$ cat src/rtl/fetch_unit_if.sv
// fetch_unit_if: instruction-memory request/response port plus decode-side
// handshake. master = fetch stage, slave = memory/decode side.
interface fetch_unit_if #(
  parameter int XLEN = 32
);
  logic            imem_req_valid;
  logic            imem_req_ready;
  logic [XLEN-1:0] imem_req_addr;
  logic            imem_rsp_valid;
  logic [31:0]     imem_rsp_data;
  logic            valid_d;
  logic            ready_d;
  logic [31:0]     InstrD;
  logic [XLEN-1:0] PCD;
  logic [XLEN-1:0] PCPlus4D;

  modport master (
    output imem_req_valid, imem_req_addr,
    input  imem_req_ready,
    input  imem_rsp_valid, imem_rsp_data,
    output valid_d, InstrD, PCD, PCPlus4D,
    input  ready_d
  );

  modport slave (
    input  imem_req_valid, imem_req_addr,
    output imem_req_ready,
    output imem_rsp_valid, imem_rsp_data,
    input  valid_d, InstrD, PCD, PCPlus4D,
    output ready_d
  );
endinterface

$ cat src/rtl/fetch_unit.sv
// fetch_unit: RV32I fetch stage with in-order imem port and prefetch FIFO.
// Ports: clk, rst (async, active-low), redirect_e/target_e, bus (master).
module fetch_unit #(
  parameter int              XLEN       = 32,
  parameter logic [XLEN-1:0] RESET_PC   = '0,
  parameter int              FIFO_DEPTH = 4
) (
  input  logic            clk,
  input  logic            rst,
  input  logic            redirect_e,
  input  logic [XLEN-1:0] target_e,
  fetch_unit_if.master    bus
);

  localparam int AW = $clog2(FIFO_DEPTH);
  localparam int CW = AW + 1;
  localparam logic [CW:0] DEPTH_C = (CW+1)'(FIFO_DEPTH);

  logic [XLEN-1:0] pc_q, pc_d;
  logic [XLEN-1:0] rsp_pc_q, rsp_pc_d;
  logic [CW-1:0]   out_q, out_d;
  logic [CW-1:0]   drop_q, drop_d;
  logic [CW-1:0]   cnt_q, cnt_d;
  logic [AW-1:0]   wp_q, wp_d;
  logic [AW-1:0]   rp_q, rp_d;

  logic [XLEN-1:0] pc_mem  [FIFO_DEPTH];
  logic [31:0]     ins_mem [FIFO_DEPTH];

  logic [XLEN-1:0] tgt;
  logic [CW:0]     credit;
  logic            req_v;
  logic            req_fire;
  logic            rsp_ok;
  logic            push;
  logic            pop;
  logic            head_v;

  assign tgt    = target_e & ~XLEN'(3);
  // Requests in flight reserve a FIFO slot, so the FIFO cannot overflow.
  assign credit = {1'b0, cnt_q} + {1'b0, out_q};
  assign head_v = (cnt_q != '0);

  always_comb begin
    req_v    = rst & ~redirect_e & (credit < DEPTH_C);
    req_fire = req_v & bus.imem_req_ready;
    rsp_ok   = bus.imem_rsp_valid & (out_q != '0);
    push     = rsp_ok & (drop_q == '0) & ~redirect_e;
    pop      = head_v & bus.ready_d & ~redirect_e;

    pc_d     = pc_q;
    rsp_pc_d = rsp_pc_q;
    out_d    = out_q;
    drop_d   = drop_q;
    wp_d     = wp_q;
    rp_d     = rp_q;

    if (req_fire) begin
      pc_d  = pc_q + XLEN'(4);
      out_d = out_d + CW'(1);
    end
    if (rsp_ok) begin
      out_d = out_d - CW'(1);
      if (drop_q != '0) drop_d = drop_q - CW'(1);
    end
    if (push) begin
      wp_d     = wp_q + AW'(1);
      rsp_pc_d = rsp_pc_q + XLEN'(4);
    end
    if (pop) rp_d = rp_q + AW'(1);
    cnt_d = cnt_q + CW'(push) - CW'(pop);

    // Everything still in flight after this cycle's response is stale.
    if (redirect_e) begin
      pc_d     = tgt;
      rsp_pc_d = tgt;
      drop_d   = out_d;
      cnt_d    = '0;
      rp_d     = wp_q;
      wp_d     = wp_q;
    end
  end

  always_ff @(posedge clk or negedge rst) begin
    if (!rst) begin
      pc_q     <= RESET_PC;
      rsp_pc_q <= RESET_PC;
      out_q    <= '0;
      drop_q   <= '0;
      cnt_q    <= '0;
      wp_q     <= '0;
      rp_q     <= '0;
    end else begin
      pc_q     <= pc_d;
      rsp_pc_q <= rsp_pc_d;
      out_q    <= out_d;
      drop_q   <= drop_d;
      cnt_q    <= cnt_d;
      wp_q     <= wp_d;
      rp_q     <= rp_d;
    end
  end

  always_ff @(posedge clk) begin
    if (push) begin
      pc_mem[wp_q]  <= rsp_pc_q;
      ins_mem[wp_q] <= bus.imem_rsp_data;
    end
  end

  assign bus.imem_req_valid = req_v;
  assign bus.imem_req_addr  = pc_q;
  assign bus.valid_d        = head_v;
  assign bus.InstrD   = head_v ? ins_mem[rp_q] : '0;
  assign bus.PCD      = head_v ? pc_mem[rp_q] : '0;
  assign bus.PCPlus4D = head_v ? pc_mem[rp_q] + XLEN'(4) : '0;

  // A response with nothing outstanding breaks the memory protocol.
  rsp_without_req: assert property (
    @(posedge clk) disable iff (!rst)
    !(bus.imem_rsp_valid && out_q == '0)
  );

endmodule

$ cat src/flat_wrapper.sv
// flat-port wrapper written by rule: the top's interface ports become plain ports
module fetch_unit_flat 
#(
  parameter int              XLEN       = 32,
  parameter logic [XLEN-1:0] RESET_PC   = '0,
  parameter int              FIFO_DEPTH = 4
)
  (clk, rst, redirect_e, target_e, bus_imem_req_valid, bus_imem_req_addr, bus_imem_req_ready, bus_imem_rsp_valid, bus_imem_rsp_data, bus_valid_d, bus_InstrD, bus_PCD, bus_PCPlus4D, bus_ready_d);
  fetch_unit_if #(.XLEN(XLEN)) bus_i ();
  input  logic clk;
  input  logic rst;
  input  logic redirect_e;
  input  logic [XLEN-1:0] target_e;
  output wire logic [$bits(bus_i.imem_req_valid)-1:0] bus_imem_req_valid;
  output wire logic [$bits(bus_i.imem_req_addr)-1:0] bus_imem_req_addr;
  input wire logic [$bits(bus_i.imem_req_ready)-1:0] bus_imem_req_ready;
  input wire logic [$bits(bus_i.imem_rsp_valid)-1:0] bus_imem_rsp_valid;
  input wire logic [$bits(bus_i.imem_rsp_data)-1:0] bus_imem_rsp_data;
  output wire logic [$bits(bus_i.valid_d)-1:0] bus_valid_d;
  output wire logic [$bits(bus_i.InstrD)-1:0] bus_InstrD;
  output wire logic [$bits(bus_i.PCD)-1:0] bus_PCD;
  output wire logic [$bits(bus_i.PCPlus4D)-1:0] bus_PCPlus4D;
  input wire logic [$bits(bus_i.ready_d)-1:0] bus_ready_d;
  assign bus_imem_req_valid = bus_i.imem_req_valid;
  assign bus_imem_req_addr = bus_i.imem_req_addr;
  assign bus_i.imem_req_ready = bus_imem_req_ready;
  assign bus_i.imem_rsp_valid = bus_imem_rsp_valid;
  assign bus_i.imem_rsp_data = bus_imem_rsp_data;
  assign bus_valid_d = bus_i.valid_d;
  assign bus_InstrD = bus_i.InstrD;
  assign bus_PCD = bus_i.PCD;
  assign bus_PCPlus4D = bus_i.PCPlus4D;
  assign bus_i.ready_d = bus_ready_d;
  fetch_unit #(.XLEN(XLEN), .RESET_PC(RESET_PC), .FIFO_DEPTH(FIFO_DEPTH)) u_core (.clk(clk), .rst(rst), .redirect_e(redirect_e), .target_e(target_e), .bus(bus_i));
endmodule
$ cat config.mk
export PLATFORM = ihp-sg13g2
export DESIGN_NAME = fetch_unit_flat
export DESIGN_NICKNAME = d
export VERILOG_FILES = /design/src/rtl/fetch_unit_if.sv /design/src/rtl/fetch_unit.sv /design/src/flat_wrapper.sv
export SDC_FILE = /design/constraint.sdc
export NUM_CORES = 1
export LEC_CHECK = 0
export CORE_MARGIN = 20
export CORE_UTILIZATION = 35
export DETAILED_ROUTE_END_ITERATION = 8
export DONT_BUFFER_PORTS = 1
export GPL_ROUTABILITY_DRIVEN = 0
export PLACE_DENSITY_LB_ADDON = 0.05
export RECOVER_POWER = 25
export SLEW_MARGIN = 10
export SYNTH_ARGS = -nofsm -noshare
export SYNTH_HDL_FRONTEND = slang
export SYNTH_SLANG_ARGS = --single-unit
$ cat constraint.sdc
create_clock -name clk -period 2.15 [get_ports clk]
set_input_delay 0.43 -clock clk [delete_from_list [all_inputs] [get_ports clk]]
set_output_delay 0.43 -clock clk [all_outputs]
set_load 0.02 [all_outputs]
$ cat ihp-sg13g2_excerpts/config.mk
# Some lines of ihp-sg13g2/config.mk
# The design's config.mk overrides what is set with ?=.
export DONT_USE_CELLS += \
sg13g2_lgcp_1 \
sg13g2_sighold \
sg13g2_slgcp_1 \
sg13g2_dfrbp_2
export MIN_ROUTING_LAYER    ?= Metal2
export MAX_ROUTING_LAYER    ?= Metal5
$ cat ihp-sg13g2_excerpts/tech.lef
# Some lines of ihp-sg13g2/lef/sg13g2_tech.lef
LAYER Metal1
  TYPE ROUTING ;
  DIRECTION HORIZONTAL ;
  PITCH 0.42 ;
  WIDTH 0.16 ;
END Metal1
LAYER Metal2
  TYPE ROUTING ;
  DIRECTION VERTICAL ;
  PITCH 0.48 ;
  WIDTH 0.20 ;
END Metal2
LAYER Metal3
  TYPE ROUTING ;
  DIRECTION HORIZONTAL ;
  PITCH 0.42 ;
  WIDTH 0.20 ;
END Metal3
LAYER Metal4
  TYPE ROUTING ;
  DIRECTION VERTICAL ;
  PITCH 0.48 ;
  WIDTH 0.20 ;
END Metal4
LAYER Metal5
  TYPE ROUTING ;
  DIRECTION HORIZONTAL ;
  PITCH 0.42 ;
  WIDTH 0.20 ;
END Metal5
# Some lines of ihp-sg13g2/lef/sg13g2_stdcell.lef
SITE CoreSite
  CLASS CORE ;
  SIZE 0.48 BY 3.78 ;
END CoreSite
$ cat ihp-sg13g2_excerpts/setRC.tcl
# Some lines of ihp-sg13g2/setRC.tcl
# kohm/um and pF/um, for estimates until the routed wires are extracted.
set_layer_rc -layer Metal2 -resistance 2.53519E-03 -capacitance 1.69121E-04
set_layer_rc -layer Metal3 -resistance 1.54329E-03 -capacitance 1.82832E-04
set_layer_rc -layer Metal4 -resistance 6.31424E-04 -capacitance 1.66454E-04
set_layer_rc -layer Metal5 -resistance 6.84051E-04 -capacitance 8.57431E-05
set_wire_rc -signal -resistance 2.07259E-03 -capacitance 1.73072E-04
set_wire_rc -clock -resistance 2.48603E-03 -capacitance 1.44812E-04
$ cat ihp-sg13g2_excerpts/cells.lib
/* Excerpt of the cell library that the flow read, with its values unchanged. Cells: for some kinds
   of gate, the type with the most instances after synthesis of the first run. Some cells of the
   worst setup path after synthesis of the first run are included. Some of that path's arcs have
   their delay table, with only the index points near the path's slews and loads. Of an arc's
   conditions, only those that set its delay on the path are kept. Everything else is left out. */
/* ihp-sg13g2/lib/sg13g2_stdcell_typ_1p20V_25C.lib */
library (sg13g2_stdcell_typ_1p20V_25C) {
  delay_model : table_lookup;
  capacitive_load_unit (1,pf);
  leakage_power_unit : "1pW";
  time_unit : "1ns";
  voltage_unit : "1V";
  nom_temperature : 25;
  nom_voltage : 1.2;
  operating_conditions (sg13g2_stdcell_typ_1p20V_25C) {
    process : 1;
    temperature : 25;
    voltage : 1.2;
  }
  lu_table_template (TIMING_DELAY_7x7ds1) {
    variable_1 : input_net_transition;
    variable_2 : total_output_net_capacitance;
  }
  cell (sg13g2_buf_1) {
    area : 7.2576;
    cell_leakage_power : 110.317;
    pin (X) {
      direction : "output";
      function : "A";
      timing () {
        related_pin : "A";
        timing_sense : positive_unate;
        timing_type : combinational;
        cell_fall (TIMING_DELAY_7x7ds1) {
          index_1 ("0.0186, 0.0966");
          index_2 ("0.001, 0.0234");
          values ( \
            "0.0526983, 0.107891", \
            "0.0854813, 0.142136" \
          );
        }
      }
    }
    pin (A) {
      direction : "input";
      capacitance : 0.00226339;
      rise_capacitance : 0.00229273;
      fall_capacitance : 0.00223405;
    }
  }
  cell (sg13g2_dfrbpq_1) {
    area : 48.9888;
    cell_leakage_power : 510.516;
    pin (Q) {
      direction : "output";
      function : "IQ";
    }
    pin (CLK) {
      direction : "input";
      capacitance : 0.00276968;
      rise_capacitance : 0.00296935;
      fall_capacitance : 0.00253673;
    }
    pin (D) {
      direction : "input";
      capacitance : 0.00141962;
      rise_capacitance : 0.00140953;
      fall_capacitance : 0.00142972;
    }
    pin (RESET_B) {
      direction : "input";
      capacitance : 0.00508666;
      rise_capacitance : 0.00509659;
      fall_capacitance : 0.00507838;
    }
    ff (IQ,IQN) {
      clear : "RESET_B'";
      clocked_on : "CLK";
      next_state : "D";
    }
  }
  cell (sg13g2_mux2_1) {
    area : 18.144;
    cell_leakage_power : 246.339;
    pin (X) {
      direction : "output";
      function : "(!S*A0)+(S*A1)";
    }
    pin (A0) {
      direction : "input";
      capacitance : 0.00278055;
      rise_capacitance : 0.00282301;
      fall_capacitance : 0.00273808;
    }
    pin (A1) {
      direction : "input";
      capacitance : 0.00288461;
      rise_capacitance : 0.0029269;
      fall_capacitance : 0.00284232;
    }
    pin (S) {
      direction : "input";
      capacitance : 0.00505031;
      rise_capacitance : 0.00509659;
      fall_capacitance : 0.00500403;
    }
  }
  cell (sg13g2_mux4_1) {
    area : 38.1024;
    pin (X) {
      direction : "output";
      function : "(A0*(!S0*!S1))+(A1*(S0*!S1))+(A2*(!S0*S1))+(A3*(S0*S1))";
      timing () {
        related_pin : "S0";
        timing_sense : negative_unate;
        timing_type : combinational;
        when : "(A2 * !A3 * S1)";
        cell_rise (TIMING_DELAY_7x7ds1) {
          index_1 ("0.0186, 0.0966");
          index_2 ("0.001, 0.0234");
          values ( \
            "0.175779, 0.256402", \
            "0.21308, 0.294029" \
          );
        }
      }
    }
    pin (A0) {
      direction : "input";
      capacitance : 0.0027824;
      rise_capacitance : 0.00282588;
      fall_capacitance : 0.00273892;
    }
    pin (A1) {
      direction : "input";
      capacitance : 0.00275974;
      rise_capacitance : 0.00280055;
      fall_capacitance : 0.00271894;
    }
    pin (A2) {
      direction : "input";
      capacitance : 0.00278105;
      rise_capacitance : 0.0028228;
      fall_capacitance : 0.0027393;
    }
    pin (A3) {
      direction : "input";
      capacitance : 0.00284281;
      rise_capacitance : 0.00288339;
      fall_capacitance : 0.00280222;
    }
    pin (S0) {
      direction : "input";
      capacitance : 0.00824878;
      rise_capacitance : 0.00983066;
      fall_capacitance : 0.0066669;
    }
    pin (S1) {
      direction : "input";
      capacitance : 0.00501805;
      rise_capacitance : 0.0050733;
      fall_capacitance : 0.0049628;
    }
  }
  cell (sg13g2_nor3_1) {
    area : 9.072;
    pin (Y) {
      direction : "output";
      function : "!(A+B+C)";
      timing () {
        related_pin : "B";
        timing_sense : negative_unate;
        timing_type : combinational;
        cell_rise (TIMING_DELAY_7x7ds1) {
          index_1 ("0.0186, 0.0966, 0.174");
          index_2 ("0.001, 0.0234");
          values ( \
            "0.0713288, 0.270165", \
            "0.0964829, 0.298894", \
            "0.112423, 0.325133" \
          );
        }
      }
    }
    pin (A) {
      direction : "input";
      capacitance : 0.00301098;
      rise_capacitance : 0.00297013;
      fall_capacitance : 0.00305182;
    }
    pin (B) {
      direction : "input";
      capacitance : 0.00302226;
      rise_capacitance : 0.00301265;
      fall_capacitance : 0.00303188;
    }
    pin (C) {
      direction : "input";
      capacitance : 0.00289876;
      rise_capacitance : 0.00297618;
      fall_capacitance : 0.00282134;
    }
  }
  cell (sg13g2_xor2_1) {
    area : 14.5152;
    pin (X) {
      direction : "output";
      function : "(A^B)";
      timing () {
        related_pin : "B";
        timing_sense : positive_unate;
        timing_type : combinational;
        when : "!A";
        cell_fall (TIMING_DELAY_7x7ds1) {
          index_1 ("0.0186, 0.0966, 0.174");
          index_2 ("0.001, 0.0234");
          values ( \
            "0.0809645, 0.141876", \
            "0.112178, 0.174534", \
            "0.133433, 0.197358" \
          );
        }
      }
    }
    pin (A) {
      direction : "input";
      capacitance : 0.00574527;
      rise_capacitance : 0.00581365;
      fall_capacitance : 0.00567688;
    }
    pin (B) {
      direction : "input";
      capacitance : 0.00513561;
      rise_capacitance : 0.00521677;
      fall_capacitance : 0.00505445;
    }
  }
}
; ---- After elaboration in Yosys (flattened, before gate mapping)
; Memory sizes are Yosys's and may differ from the RTL's.
; Cells that the tools add are included.
[word_totals]
word_cells = 58
ff_bits = 77
output_inout_bits = 130
mem_bits_rw = 256
n_memories = 2
[op_classes]
add_sub_neg = 11
n_mux = 17
bitwise_logic = 9
n_reduce_logical = 11
magnitude_cmp = 1
[mem_list]
columns = memory, words, width, read_ports, rd_ports_with_merged_regs, write_ports, line_no
row1 = u_core.ins_mem, 4, 32, 1, 0, 1, fetch_unit.sv:28  ; logic [31:0] ins_mem [FIFO_DEPTH];
row2 = u_core.pc_mem, 4, 32, 1, 0, 1, fetch_unit.sv:27  ; logic [XLEN-1:0] pc_mem [FIFO_DEPTH];
[op_table]
columns = cell, count
row1 = $mux W32, 7
row2 = $add A32 B3 Y32 const B, 3
row3 = $mux W3, 6
row4 = $reduce_bool A2 Y1, 5
row5 = $reduce_bool A3 Y1, 3
row6 = $and A1 B1 Y1, 8
row7 = $sub A3 B1 Y3 const B, 2
row8 = $add A2 B1 Y2 const B, 2
row9 = $add A3 B3 Y4, 1
row10 = $lt A4 B3 Y1 const B, 1
row11 = $mux W2, 2
row12 = $reduce_and A2 Y1, 2
row13 = $add A3 B1 Y3, 1
row14 = $add A3 B1 Y3 const B, 1
row15 = $logic_not A3 Y1, 1
row16 = $sub A3 B1 Y3, 1
row17 = $mux W1, 2
row18 = $not A1 Y1, 1

; ---- Longest topological paths before layout
; Gate-level depths: netlist of the first run.
[depth]
ltp_word = 8
mapped_depth = 10
mapped_depth_nobuf = 6

; ---- Least setup slack after synthesis of the first run
; OpenSTA, ideal clock, no wires.
[synth_path]
path_type = reg-to-output
from = register u_core.rp_q[0]
to = output port bus_PCPlus4D[25]
n_path_buf = 4
setup_slack_ns = 0.184
stages_incl_launch_ff = 11
arrival_ns = 1.536
path_cell_list = dfrbpq_1 -> buf_16 -> mux4_1 -> nand4_1 -> buf_1 -> nor3_1 -> buf_2 -> buf_2 -> nand4_1 -> xor2_1 -> nor2_1
[synth_via]
elab_chain_cells = 3
[synth_rtl]
columns = element, line_no
row1 = from (decl), fetch_unit.sv:25  ; logic [AW-1:0] rp_q, rp_d;
row2 = from (signal assigned), fetch_unit.sv:100  ; rp_q <= rp_d;
row3 = $mem_v2 Z4 W32, --
row4 = $add A32 B3 Y32, fetch_unit.sv:116  ; assign bus.PCPlus4D = head_v ? pc_mem[rp_q] + XLEN'(4) : '0;
row5 = $mux W32, fetch_unit.sv:116
row6 = to (decl), flat_wrapper.sv:22  ; output wire logic [$bits(bus_i.PCPlus4D)-1:0] bus_PCPlus4D;
; Every way passes these cells.

; ---- Worst setup path after layout of the first run
[layout_path]
from = register u_core.rp_q[0]
to = output port bus_PCPlus4D[29]
; The elaborated chain is that of the path after synthesis.

; ---- Cells and area after synthesis of the first run, for the excerpt's cell types
[synth_cell_usage]
columns = lib_cell, count, total_area_um2
row1 = dfrbpq_1, 321, 15725.4
row2 = mux2_1, 264, 4790.0
row3 = buf_1, 99, 718.5
row4 = mux4_1, 62, 2362.3
row5 = xor2_1, 44, 638.7
row6 = nor3_1, 9, 81.6
row7 = other types (29), 487, 4748.1
row8 = all cells, 1286, 29064.7

; ---- Worst setup path after synthesis of the first run, arc by arc
; OpenSTA, ideal clock, no wires.
[synth_launch]
path_type = reg-to-output
launch_clk_at_ns = 0.0000
[synth_path_arcs]
columns = lib_cell, pins, edges, input_transition_ns, fanout, load_pF, arc_delay_ns
row1 = dfrbpq_1, CLK->Q, rise->fall, 0.0000, 1, 0.0168, 0.1839
row2 = buf_16, A->X, fall->fall, 0.0597, 10, 0.0785, 0.0966
row3 = mux4_1, S0->X, fall->rise, 0.0317, 6, 0.0200, 0.2505
row4 = nand4_1, D->Y, rise->fall, 0.1000, 1, 0.0022, 0.1196
row5 = buf_1, A->X, fall->fall, 0.0707, 5, 0.0170, 0.1148
row6 = nor3_1, B->Y, fall->rise, 0.0620, 1, 0.0027, 0.1002
row7 = buf_2, A->X, rise->rise, 0.0826, 9, 0.0276, 0.1281
row8 = buf_2, A->X, rise->rise, 0.0683, 10, 0.0329, 0.1293
row9 = nand4_1, C->Y, rise->fall, 0.0780, 1, 0.0050, 0.1315
row10 = xor2_1, B->X, fall->fall, 0.1040, 1, 0.0028, 0.1194
row11 = nor2_1, B->Y, fall->rise, 0.0531, 1, 0.0200, 0.1626
[synth_path_end]
arrival_ns = 1.5364
required_time_ns = 1.7200
setup_slack_ns = 0.1836

==> results.py, run 1 <==
metrics = {
    "status": {
        "outcome": "complete, but fails checks",
        "violations": "negative setup slack",
    },
    "clock_tree": {
        "clk_path_buf_depth": 3,
        "cts.clk_slew.worst_paths_ns": 0.02,
        "clock-sinks": 321,
        "cts-buffers-inserted": 50,
        "clockRootBuffer": "buf_16",
        "clk_latency_ns": 0.28,
        "htreeDepth": 3,
        "cts_tree": "done",
    },
    "sta": {
        "period_minus_slack_ns": 2.40,
        "fin_crit_sh_pct": 111,
        "setup_violations": 22,
        "hold_viol": 0,
        "max_slew_margin_pct": 83.4,
        "rsz0062_at_grt": "yes",
        "setup_ws_ns": -0.245,
        "drv_fanout": 0,
        "max_freq_mhz": 417,
        "worstMarginPinSlew_ns": 0.417,
        "finalMaxSlewViolations": 0,
        "finalClockSkew_ns": 0.00586,
    },
    "floorplanning": {
        "die_area_um2": 108000,
        "die_h_um": 328,
        "num_rows": 75,
        "core_um2": 81600,
        "start_util_pct": 35.6,
        "taps": 0,
        "fp.dieW_um": 328,
        "io_pins": 200,
    },
    "worst_setup_path": {
        "crit_start": "u_core.rp_q[0]",
        "arrival_ns": 1.97,
        "crit_path_start_kind": "flop",
        "crit_end": "bus_PCPlus4D[29]",
        "end_kind": "output pin",
        "r2r-start": "u_core.bus.imem_req_addr[10]",
        "path_class": "reg2out",
        "critPathRequiredTime_ns": 1.72,
        "r2r_cells": 6,
        "path_max_fanout": 8,
        "r2r-end": "u_core.bus.imem_req_addr[22]",
        "rrSetupSlack_ns": 0.36,
    },
    "route": {
        "route.detailed.drc": 0,
        "route.top_layer_used": "Metal4",
        "wl_metal4_um": 358,
        "drtIter0Drc": 295,
        "vias_per_cell": 5.96,
        "wl_per_cell_um": 35.0,
        "wl_metal2_mm": 29.2,
        "wirelength_mm": 58.9,
        "vias": 10000,
        "metal3_length_mm": 29.3,
        "dr.pass1.iters": 4,
        "ant_nets": 0,
    },
    "worst_hold_path": {
        "hold_depth": 1,
        "hold_class": "in2reg",
    },
    "power_and_ir_drop": {
        "p_total_mw": 23.8,
        "p_int_mw": 18.5,
        "p_switching_mw": 5.30,
        "power.switching_fraction_pct": 22.2,
        "peakVddDrop_v": 0.00679,
        "pwr-share-clk_pct": 24.5,
        "pwr-share-comb_pct": 24.8,
        "seqPwrFrac_pct": 50.7,
        "power.density_nw_per_um2": 687,
        "leakagePower_nw": 3160,
    },
    "placement": {
        "io_buffers": 0,
        "dpl.hpwl_mm": 44.4,
        "post-place-ws_ns": -0.134,
    },
    "run": {
        "maxCapViolations": 0,
    },
    "finish": {
        "nNetsFinal": 1745,
        "drive_above_1_share_pct": 10.3,
        "utilization_pct": 42.5,
        "regArea_um2": 15700,
        "diodes": 0,
        "area_growth_pct": 19.4,
        "num-fill-cells": 4789,
        "multi_input_area_um2": 12200,
    },
    "global_route": {
        "grt_overflow": 0,
        "grt_max_degree": 75,
        "grt_pass1_vias": 11300,
        "grtUsageTotal_pct": 7.17,
        "grt_pass1_wl_mm": 87.7,
        "antenna_found_initial": 0,
    },
    "logic_synthesis": {
        "synth_area_um2": 29100,
        "syn_inst": 1286,
        "yosys_warnings": 1,
        "synth_area_leader_cell": "dfrbpq_1",
        "synth_area_leaders": "dfrbpq_1 54%, mux2_1 16%, mux4_1 8.1%",
        "ys_types": 35,
        "synthFlopType": "dfrbpq_1",
        "yosysSeqAreaShare_pct": 54.1,
        "postSynthAreaPerCell_um2": 22.6,
        "ys_seq_elements": 321,
        "synth.top_cell.area_share_pct": 54.1,
    },
}
==> worst max-delay path, stage by stage, from the launching register on <==
cell      delay, ns
dfrbpq_2       0.20
buf_16         0.09
buf_16         0.09
buf_16         0.07
mux4_1         0.22
nand3_1        0.16
nor3_2         0.17
nand4_1        0.17
buf_2          0.12
nand3b_1       0.13
a21oi_2        0.14
buf_8          0.11
==> synthesized netlist by cell type, types with 6 or more instances <==
cell      number
dfrbpq_1     321
mux2_1       264
buf_1         99
and2_1        83
mux4_1        62
nor2_1        54
nand2_1       53
o21ai_1       52
nand3_1       45
xor2_1        44
nand4_1       39
xnor2_1       26
buf_2         23
a21oi_1       18
inv_1         16
and4_1        10
nand3b_1       9
nor3_1         9
and3_1         8
nand2b_1       7
or3_1          6
==> per-layer routing <==
| layer | GRT usage (%) | vias up |
|---|---|---|
| Metal4 | 0 | 0 |
| Metal1 | - | 5439 |
| Metal5 | 0 | - |
| Metal3 | 13.0 | 53 |
| Metal2 | 15.9 | 4538 |
==> repair_timing <==
action,CTS,global route
pin swaps,14,13
endpoints found under the setup margin,49,47
hold buffers,0,0
setup buffers,15,9
resized for setup,35,20
==> state kept, by name (all words and copies together), names as in the netlist <==
register and flops:
u_core.cnt_q 3, u_core.bus.imem_req_addr 30, u_core.out_q 3, u_core.wp_q 2, u_core.rp_q 2, u_core.ins_mem 128, u_core.rsp_pc_q 30, u_core.pc_mem 120
u_core.drop_q 3
==> cells in the final DEF (no fill, tap or decap), types with 15 or more instances in the layout <==
cell type and n:
tiehi 248, and2_1 83, xor2_1 44, nand4_1 39, buf_16 64, nor2_1 51
o21ai_1 52, dfrbpq_1 319, xnor2_1 26, buf_8 15, nand3_1 45, inv_1 16
mux2_1 264, nand2_1 49, buf_2 67, mux4_1 62, a21oi_1 15, buf_1 116
==> power groups by stage <==
stage / clock [mW] / sequential, mW / combinational [mW]
6_report: 5.83 / 12.1 / 5.92
5_1_grt: 6.13 / 12.3 / 6.50
4_1_cts: 5.92 / 12.1 / 6.01
3_5_place_dp: 0 / 12.2 / 5.88
3_3_place_gp: 0 / 12.2 / 5.85
2_1_floorplan: 0 / 11.8 / 4.50
==> cell families after synthesis <==
group | after synthesis | share of synthesized area, %
other cells | 2 | 0.0499
buf+inv | 143 | 4.01
mux | 326 | 24.6
xor+xnor | 70 | 3.50
compound gates | 82 | 2.70
flops | 321 | 54.1
simple gates | 342 | 11.0
==> area by class of cell <==
cell class | instances | share of cell area, %
multi-input cells | 820 | 35.2
flip-flops and latches | 321 | 45.3
clock buffers | 58 | 7.58
tie cells | 254 | 5.31
inverters | 16 | 0.256
repair buffers | 212 | 6.32
clock inverters | 1 | 0.0157
==> stage by stage <==
stage               TNS (ns)  instances  hold slack, ns  cell area [um2]
floorplan                  0       1538           0.262            30900
global placement      -0.600       1610           0.276            31700
detailed placement    -0.501       1610           0.281            31700
CTS                    -5.52       1682           0.198            34600
global route           -8.34       1682           0.215            34700
finish                 -3.35       1682           0.236            34700
==> worst min-delay path by stage <==
stage                            to                  from  slack, ns
2_1_floorplan  u_core.pc_mem[3][21]  u_core.pc_mem[3][21]       0.26
3_5_place_dp   u_core.pc_mem[3][21]  u_core.pc_mem[3][21]       0.28
5_1_grt          u_core.rsp_pc_q[4]           target_e[4]       0.22
3_3_place_gp   u_core.pc_mem[3][21]  u_core.pc_mem[3][21]       0.28
6_report            u_core.cnt_q[0]            redirect_e       0.24
4_1_cts             u_core.cnt_q[1]            redirect_e       0.20
Power figures use the tool's default switching activity.
==> inputs of run 2 (changes only) <==
--- a/config.mk
+++ b/config.mk
@@ -12,7 +12,9 @@
 export GPL_ROUTABILITY_DRIVEN = 0
 export PLACE_DENSITY_LB_ADDON = 0.05
 export RECOVER_POWER = 25
+export SKIP_LAST_GASP = 1
 export SLEW_MARGIN = 10
 export SYNTH_ARGS = -nofsm -noshare
 export SYNTH_HDL_FRONTEND = slang
 export SYNTH_SLANG_ARGS = --single-unit
+export TNS_END_PERCENT = 20
==> run 2 against run 1 <==
  * The run still ends with negative setup slack unresolved
  * Die area unchanged
  * Setup slack improved by 0.014 ns
  * Largest power group unchanged
  * Hold slack got worse by 0.0016 ns
  * Wire length about the same
  * Clock skew about the same
==> results.py, run 2 (same netlist as run 1, synthesis figures left out) <==
metrics = {
    "floorplanning": {
        "die_area_um2": 108000,
        "fp.dieW_um": 328,
        "taps": 0,
        "num_rows": 75,
        "die_h_um": 328,
        "core_um2": 81600,
        "start_util_pct": 35.6,
        "io_pins": 200,
    },
    "finish": {
        "diodes": 0,
        "drive_above_1_share_pct": 9.63,
        "nNetsFinal": 1746,
        "final_cell_mix": "319 x dfrbpq_1, 264 x mux2_1, 248 x tiehi, 126 x buf_1, 83 x and2_1",
        "regMostFlops": "u_core.ins_mem",
        "layout_commonest_cell": "dfrbpq_1",
        "area_growth_pct": 19.2,
        "num-fill-cells": 4787,
        "largest_reg_flops": 128,
        "top_regs": "u_core.ins_mem: 128 flops, u_core.pc_mem: 120 flops",
    },
    "sta": {
        "finalClockSkew_ns": 0.00567,
        "setup_violations": 33,
        "fin_crit_sh_pct": 111,
        "finalMaxSlewViolations": 0,
        "hold_viol": 0,
        "worstMarginPinSlew_ns": 0.438,
        "rsz0062_at_grt": "yes",
        "period_minus_slack_ns": 2.38,
        "setup_ws_ns": -0.231,
        "drv_fanout": 0,
        "max_slew_margin_pct": 82.5,
        "max_freq_mhz": 420,
        "holdWs_ns": 0.234,
    },
    "power_and_ir_drop": {
        "power.density_nw_per_um2": 688,
        "peakVddDrop_v": 0.00679,
        "p_total_mw": 23.8,
        "leakagePower_nw": 3160,
    },
    "worst_setup_path": {
        "arrival_ns": 1.95,
        "path_class": "reg2out",
        "worst-path-buf-inv": 5,
        "crit_path_cell_trace": "buf_16 -> buf_16 -> mux4_1 -> buf_2 -> and4_2 -> and2_1 -> nand4_1 -> buf_2 -> nand3b_1 -> a21oi_2 -> buf_8",
        "crit_start": "u_core.rp_q[0]",
        "crit_path_start_kind": "flop",
        "critPathRequiredTime_ns": 1.72,
        "path_max_fanout": 8,
        "rrSetupSlack_ns": 0.37,
        "r2r-start": "u_core.bus.imem_req_addr[10]",
        "cpLargestDelayFamily": "simple AND/OR/NAND/NOR gates",
        "r2r-end": "u_core.bus.imem_req_addr[22]",
        "slowest_delay_ns": 0.23,
        "r2r_cells": 6,
        "end_kind": "output pin",
        "cp.depth": 11,
        "crit_end": "bus_PCPlus4D[29]",
        "crit_slowest_cell": "mux4_1",
    },
    "route": {
        "vias": 10000,
        "wl_per_cell_um": 35.0,
        "ant_nets": 0,
        "route.detailed.drc": 0,
        "wirelength_mm": 58.9,
        "vias_per_cell": 5.96,
        "drtIter0Drc": 321,
        "dr.pass1.iters": 4,
    },
    "placement": {
        "io_buffers": 0,
        "post-place-ws_ns": -0.134,
        "dpl.hpwl_mm": 44.4,
    },
    "clock_tree": {
        "clockRootBuffer": "buf_16",
        "clk_latency_ns": 0.28,
        "clk_path_buf_depth": 3,
        "cts-buffers-inserted": 50,
        "htreeDepth": 3,
        "cts.clk_slew.worst_paths_ns": 0.03,
        "cts_tree": "done",
        "clock-sinks": 321,
        "cts.hold.buffers_added": 0,
    },
    "status": {
        "outcome": "complete, but fails checks",
        "violations": "negative setup slack",
    },
    "global_route": {
        "grt_max_degree": 75,
        "grt_overflow": 0,
        "grt_pass1_wl_mm": 87.7,
        "grt_pass1_vias": 11300,
        "antenna_found_initial": 0,
        "grtUsageTotal_pct": 7.17,
    },
    "run": {
        "maxCapViolations": 0,
    },
    "worst_hold_path": {
        "hold_class": "in2reg",
    },
}
[run 2: worst min-delay path by stage]
stage | slack [ns] | start | to | depth (start not counted)
after floorplan | 0.26 | u_core.pc_mem[3][21] | u_core.pc_mem[3][21] | 2
after global routing | 0.22 | target_e[4] | u_core.rsp_pc_q[4] | 2
final | 0.23 | redirect_e | u_core.cnt_q[1] | 1
after detailed placement | 0.28 | u_core.pc_mem[3][21] | u_core.pc_mem[3][21] | 2
after global placement | 0.28 | u_core.pc_mem[3][21] | u_core.pc_mem[3][21] | 2
after CTS | 0.20 | redirect_e | u_core.cnt_q[1] | 1
[run 2: where the power goes]
part           internal, mW  switching [mW]
Sequential             11.2           0.884
Clock                  3.92            1.91
Combinational          3.41            2.50
Total                  18.5            5.30
[run 2: worst register-to-register path: stages, from the launching register on]
cell	delay, ns
dfrbpq_1	0.27
and4_1	0.25
nand3_1	0.23
nor4_2	0.40
nand4_1	0.28
nor3_1	0.13
or3_1	0.11
[run 2: final cells by class]
| class | count | area [um2] | area share (%) |
|---|---|---|---|
| Tie cell | 254 | 1840 | 5.32 |
| Sequential cell | 321 | 15700 | 45.4 |
| Multi-Input combinational cell | 820 | 12200 | 35.2 |
| Inverter | 16 | 88.9 | 0.257 |
| Clock inverter | 1 | 5.44 | 0.0157 |
| Timing Repair Buffer | 213 | 2150 | 6.20 |
| Clock buffer | 58 | 2630 | 7.60 |
[run 2: timing repair]
item                                    4_1_cts  5_1_grt
gates resized for setup                      20       16
setup buffers                                10        6
endpoints found under the setup margin       49       63
pin swaps                                    10       13
[run 2: through the flow]
stage	cells	utilization [%]	instance area, um2	setup TNS, ns
finish	1683	42.4	34600	-3.42
CTS	1678	42.3	34500	-7.70
detailed placement	1610	38.8	31700	-0.501
floorplan	1538	-	30900	0
global route	1683	42.4	34600	-12.52
global placement	1610	38.8	31700	-0.600
[run 2: per-layer routing]
metal / global-route usage, % / part of all wire (%) / wire (um) / vias to the layer above
Metal2: 15.8 / 50 / 29300 / 4539
Metal4: 0.0554 / 0.42 / 245 / 0
Metal3: 13.0 / 50 / 29300 / 51
Metal1: - / - / - / 5443
Metal5: 0 / 0 / 0 / -
==> inputs of run 3 (changes only) <==
--- a/config.mk
+++ b/config.mk
@@ -10,7 +10,7 @@
 export DETAILED_ROUTE_END_ITERATION = 8
 export DONT_BUFFER_PORTS = 1
 export GPL_ROUTABILITY_DRIVEN = 0
-export PLACE_DENSITY_LB_ADDON = 0.05
+export PLACE_DENSITY = 0.54
 export RECOVER_POWER = 25
 export SKIP_LAST_GASP = 1
 export SLEW_MARGIN = 10
==> run 3 against run 2 <==
  * The flow still finishes with violations (negative setup slack)
  * Clock-buffer cell count unchanged
  * Global-route usage shrank 0.20 points
  * Clock skew up 0.00051 ns
  * Sequential share of layout area about the same
  * Critical endpoint is now bus_PCPlus4D[31]
==> results.py, run 3 (same netlist as run 1, synthesis figures left out) <==
metrics = {
    "clock_tree": {
        "clock-sinks": 321,
        "htreeDepth": 3,
        "cts_tree": "done",
        "cts.clk_slew.worst_paths_ns": 0.02,
        "clk_path_buf_depth": 3,
        "cts-buffers-inserted": 50,
        "clk_latency_ns": 0.28,
        "clockRootBuffer": "buf_16",
        "cts.hold.buffers_added": 0,
    },
    "power_and_ir_drop": {
        "power.density_nw_per_um2": 689,
        "seqPwrFrac_pct": 50.6,
        "pwr-share-comb_pct": 25.1,
        "pwr-share-clk_pct": 24.3,
        "peakVddDrop_v": 0.00736,
        "p_int_mw": 18.5,
        "power.switching_fraction_pct": 22.4,
        "leakagePower_nw": 3160,
        "p_switching_mw": 5.33,
    },
    "status": {
        "violations": "negative setup slack",
        "outcome": "complete, but fails checks",
    },
    "worst_setup_path": {
        "path_class": "reg2out",
        "path_common_cell": "buf_1",
        "crit_path_cell_trace": "buf_16 -> buf_1 -> mux4_1 -> nand4_1 -> buf_4 -> buf_1 -> nor4_1 -> nand4_1 -> buf_4 -> buf_1 -> o21ai_1 -> a21oi_2 -> buf_8",
        "r2r_cells": 8,
        "crit_start": "u_core.rp_q[0]",
        "crit_path_start_kind": "flop",
        "critPathRequiredTime_ns": 1.72,
        "end_kind": "output pin",
        "arrival_ns": 1.96,
        "slowest_delay_ns": 0.25,
        "r2r-start": "u_core.out_q[0]",
        "path_max_fanout": 8,
        "crit_slowest_cell": "mux4_1",
    },
    "finish": {
        "diodes": 0,
        "utilization_pct": 42.4,
        "top_regs": "u_core.ins_mem: 128 flops, u_core.pc_mem: 120 flops",
        "drive_above_1_share_pct": 9.65,
        "regMostFlops": "u_core.ins_mem",
        "area_growth_pct": 19.1,
        "largest_reg_flops": 128,
        "layout_commonest_cell": "dfrbpq_1",
        "num-fill-cells": 4757,
        "nNetsFinal": 1762,
        "final_cell_mix": "320 x dfrbpq_1, 264 x mux2_1, 248 x tiehi, 137 x buf_1, 83 x and2_1",
    },
    "sta": {
        "drv_fanout": 0,
        "finalMaxSlewViolations": 0,
        "holdWs_ns": 0.239,
        "hold_viol": 0,
        "fin_setup_tns_ns": -4.28,
        "setup_violations": 30,
        "rsz0062_at_grt": "yes",
        "finalClockSkew_ns": 0.00618,
        "setup_ws_ns": -0.237,
        "fin_crit_sh_pct": 111,
        "period_minus_slack_ns": 2.39,
        "worstMarginPinSlew_ns": 0.368,
        "max_freq_mhz": 419,
        "max_slew_margin_pct": 85.3,
    },
    "route": {
        "drtIter0Drc": 426,
        "vias_per_cell": 5.96,
        "route.detailed.drc": 0,
        "dr.pass1.iters": 4,
        "ant_nets": 0,
        "vias": 10100,
        "wl_per_cell_um": 34.0,
        "wirelength_mm": 57.8,
    },
    "placement": {
        "io_buffers": 0,
        "post-place-ws_ns": -0.0632,
        "dpl.hpwl_mm": 44.1,
    },
    "run": {
        "maxCapViolations": 0,
    },
    "floorplanning": {
        "die_area_um2": 108000,
        "core_um2": 81600,
        "num_rows": 75,
        "die_h_um": 328,
        "io_pins": 200,
        "fp.dieW_um": 328,
        "start_util_pct": 35.6,
        "taps": 0,
    },
    "worst_hold_path": {
        "hold_class": "in2reg",
        "hold_depth": 1,
        "min-delay-start": "redirect_e",
    },
    "global_route": {
        "grt_pass1_wl_mm": 85.9,
        "grtUsageTotal_pct": 6.96,
        "grt_pass1_vias": 11000,
        "grt_max_degree": 75,
        "antenna_found_initial": 0,
        "grt_overflow": 0,
    },
}
run 3: power groups by stage:
| stage | logic (mW) | registers (mW) | clock network, mW |
|---|---|---|---|
| after CTS | 6.03 | 12.1 | 5.87 |
| after global placement | 5.84 | 12.1 | 0 |
| after floorplan | 4.50 | 11.8 | 0 |
| after detailed placement | 5.89 | 12.2 | 0 |
| after global routing | 6.55 | 12.3 | 6.08 |
| final | 5.99 | 12.1 | 5.80 |
run 3: final cells by class:
type / count / area, um2 / share of cell area [%]
sequential: 321 / 15700 / 45.4
multi-input combinational: 820 / 12200 / 35.2
clock buffer: 58 / 2630 / 7.60
timing repair buffer: 229 / 2130 / 6.16
tie: 254 / 1840 / 5.33
inverter: 16 / 88.9 / 0.257
clock inverter: 1 / 5.44 / 0.0157
run 3: routing by layer:
layer	vias up	track usage (%)	wire length, um
Metal1	5452	-	-
Metal2	4610	16.8	31000
Metal3	68	11.6	26300
Metal4	2	0.0436	459
Metal5	-	0	6
run 3: worst paths after layout:
| check | to | slack, ns |
|---|---|---|
| max | bus_PCPlus4D[31] | -0.24 |
| min | u_core.cnt_q[2] | 0.24 |
| max reg2reg | u_core.ins_mem[1][10] | 0.32 |
| min reg2reg | u_core.pc_mem[3][21] | 0.29 |
| max in group asynchronous | u_core.cnt_q[1] | 1.81 |
| min in group asynchronous | u_core.rsp_pc_q[8] | 0.27 |
run 3: per-stage QoR:
stage | area (um2) | cells | power [mW]
global placement | 31600 | 1607 | 18.0
global route | 34600 | 1699 | 24.9
CTS | 34500 | 1687 | 24.0
floorplan | 30900 | 1538 | 16.3
finish | 34600 | 1699 | 23.9
detailed placement | 31600 | 1607 | 18.0
run 3: repair_timing:
action	CTS	global route
resized for setup	9	19
setup buffers	22	27
setup endpoints to repair	42	44
pin swaps	9	17
run 3: critical path: cells and delay by family, from the launching register on:
family / cells / cell delay (ns)
AO/OA/AOI/OAI: 2 / 0.20
multiplexers: 1 / 0.25
buffers and inverters: 7 / 0.64
flip-flops: 1 / 0.20
AND/OR/NAND/NOR: 3 / 0.39
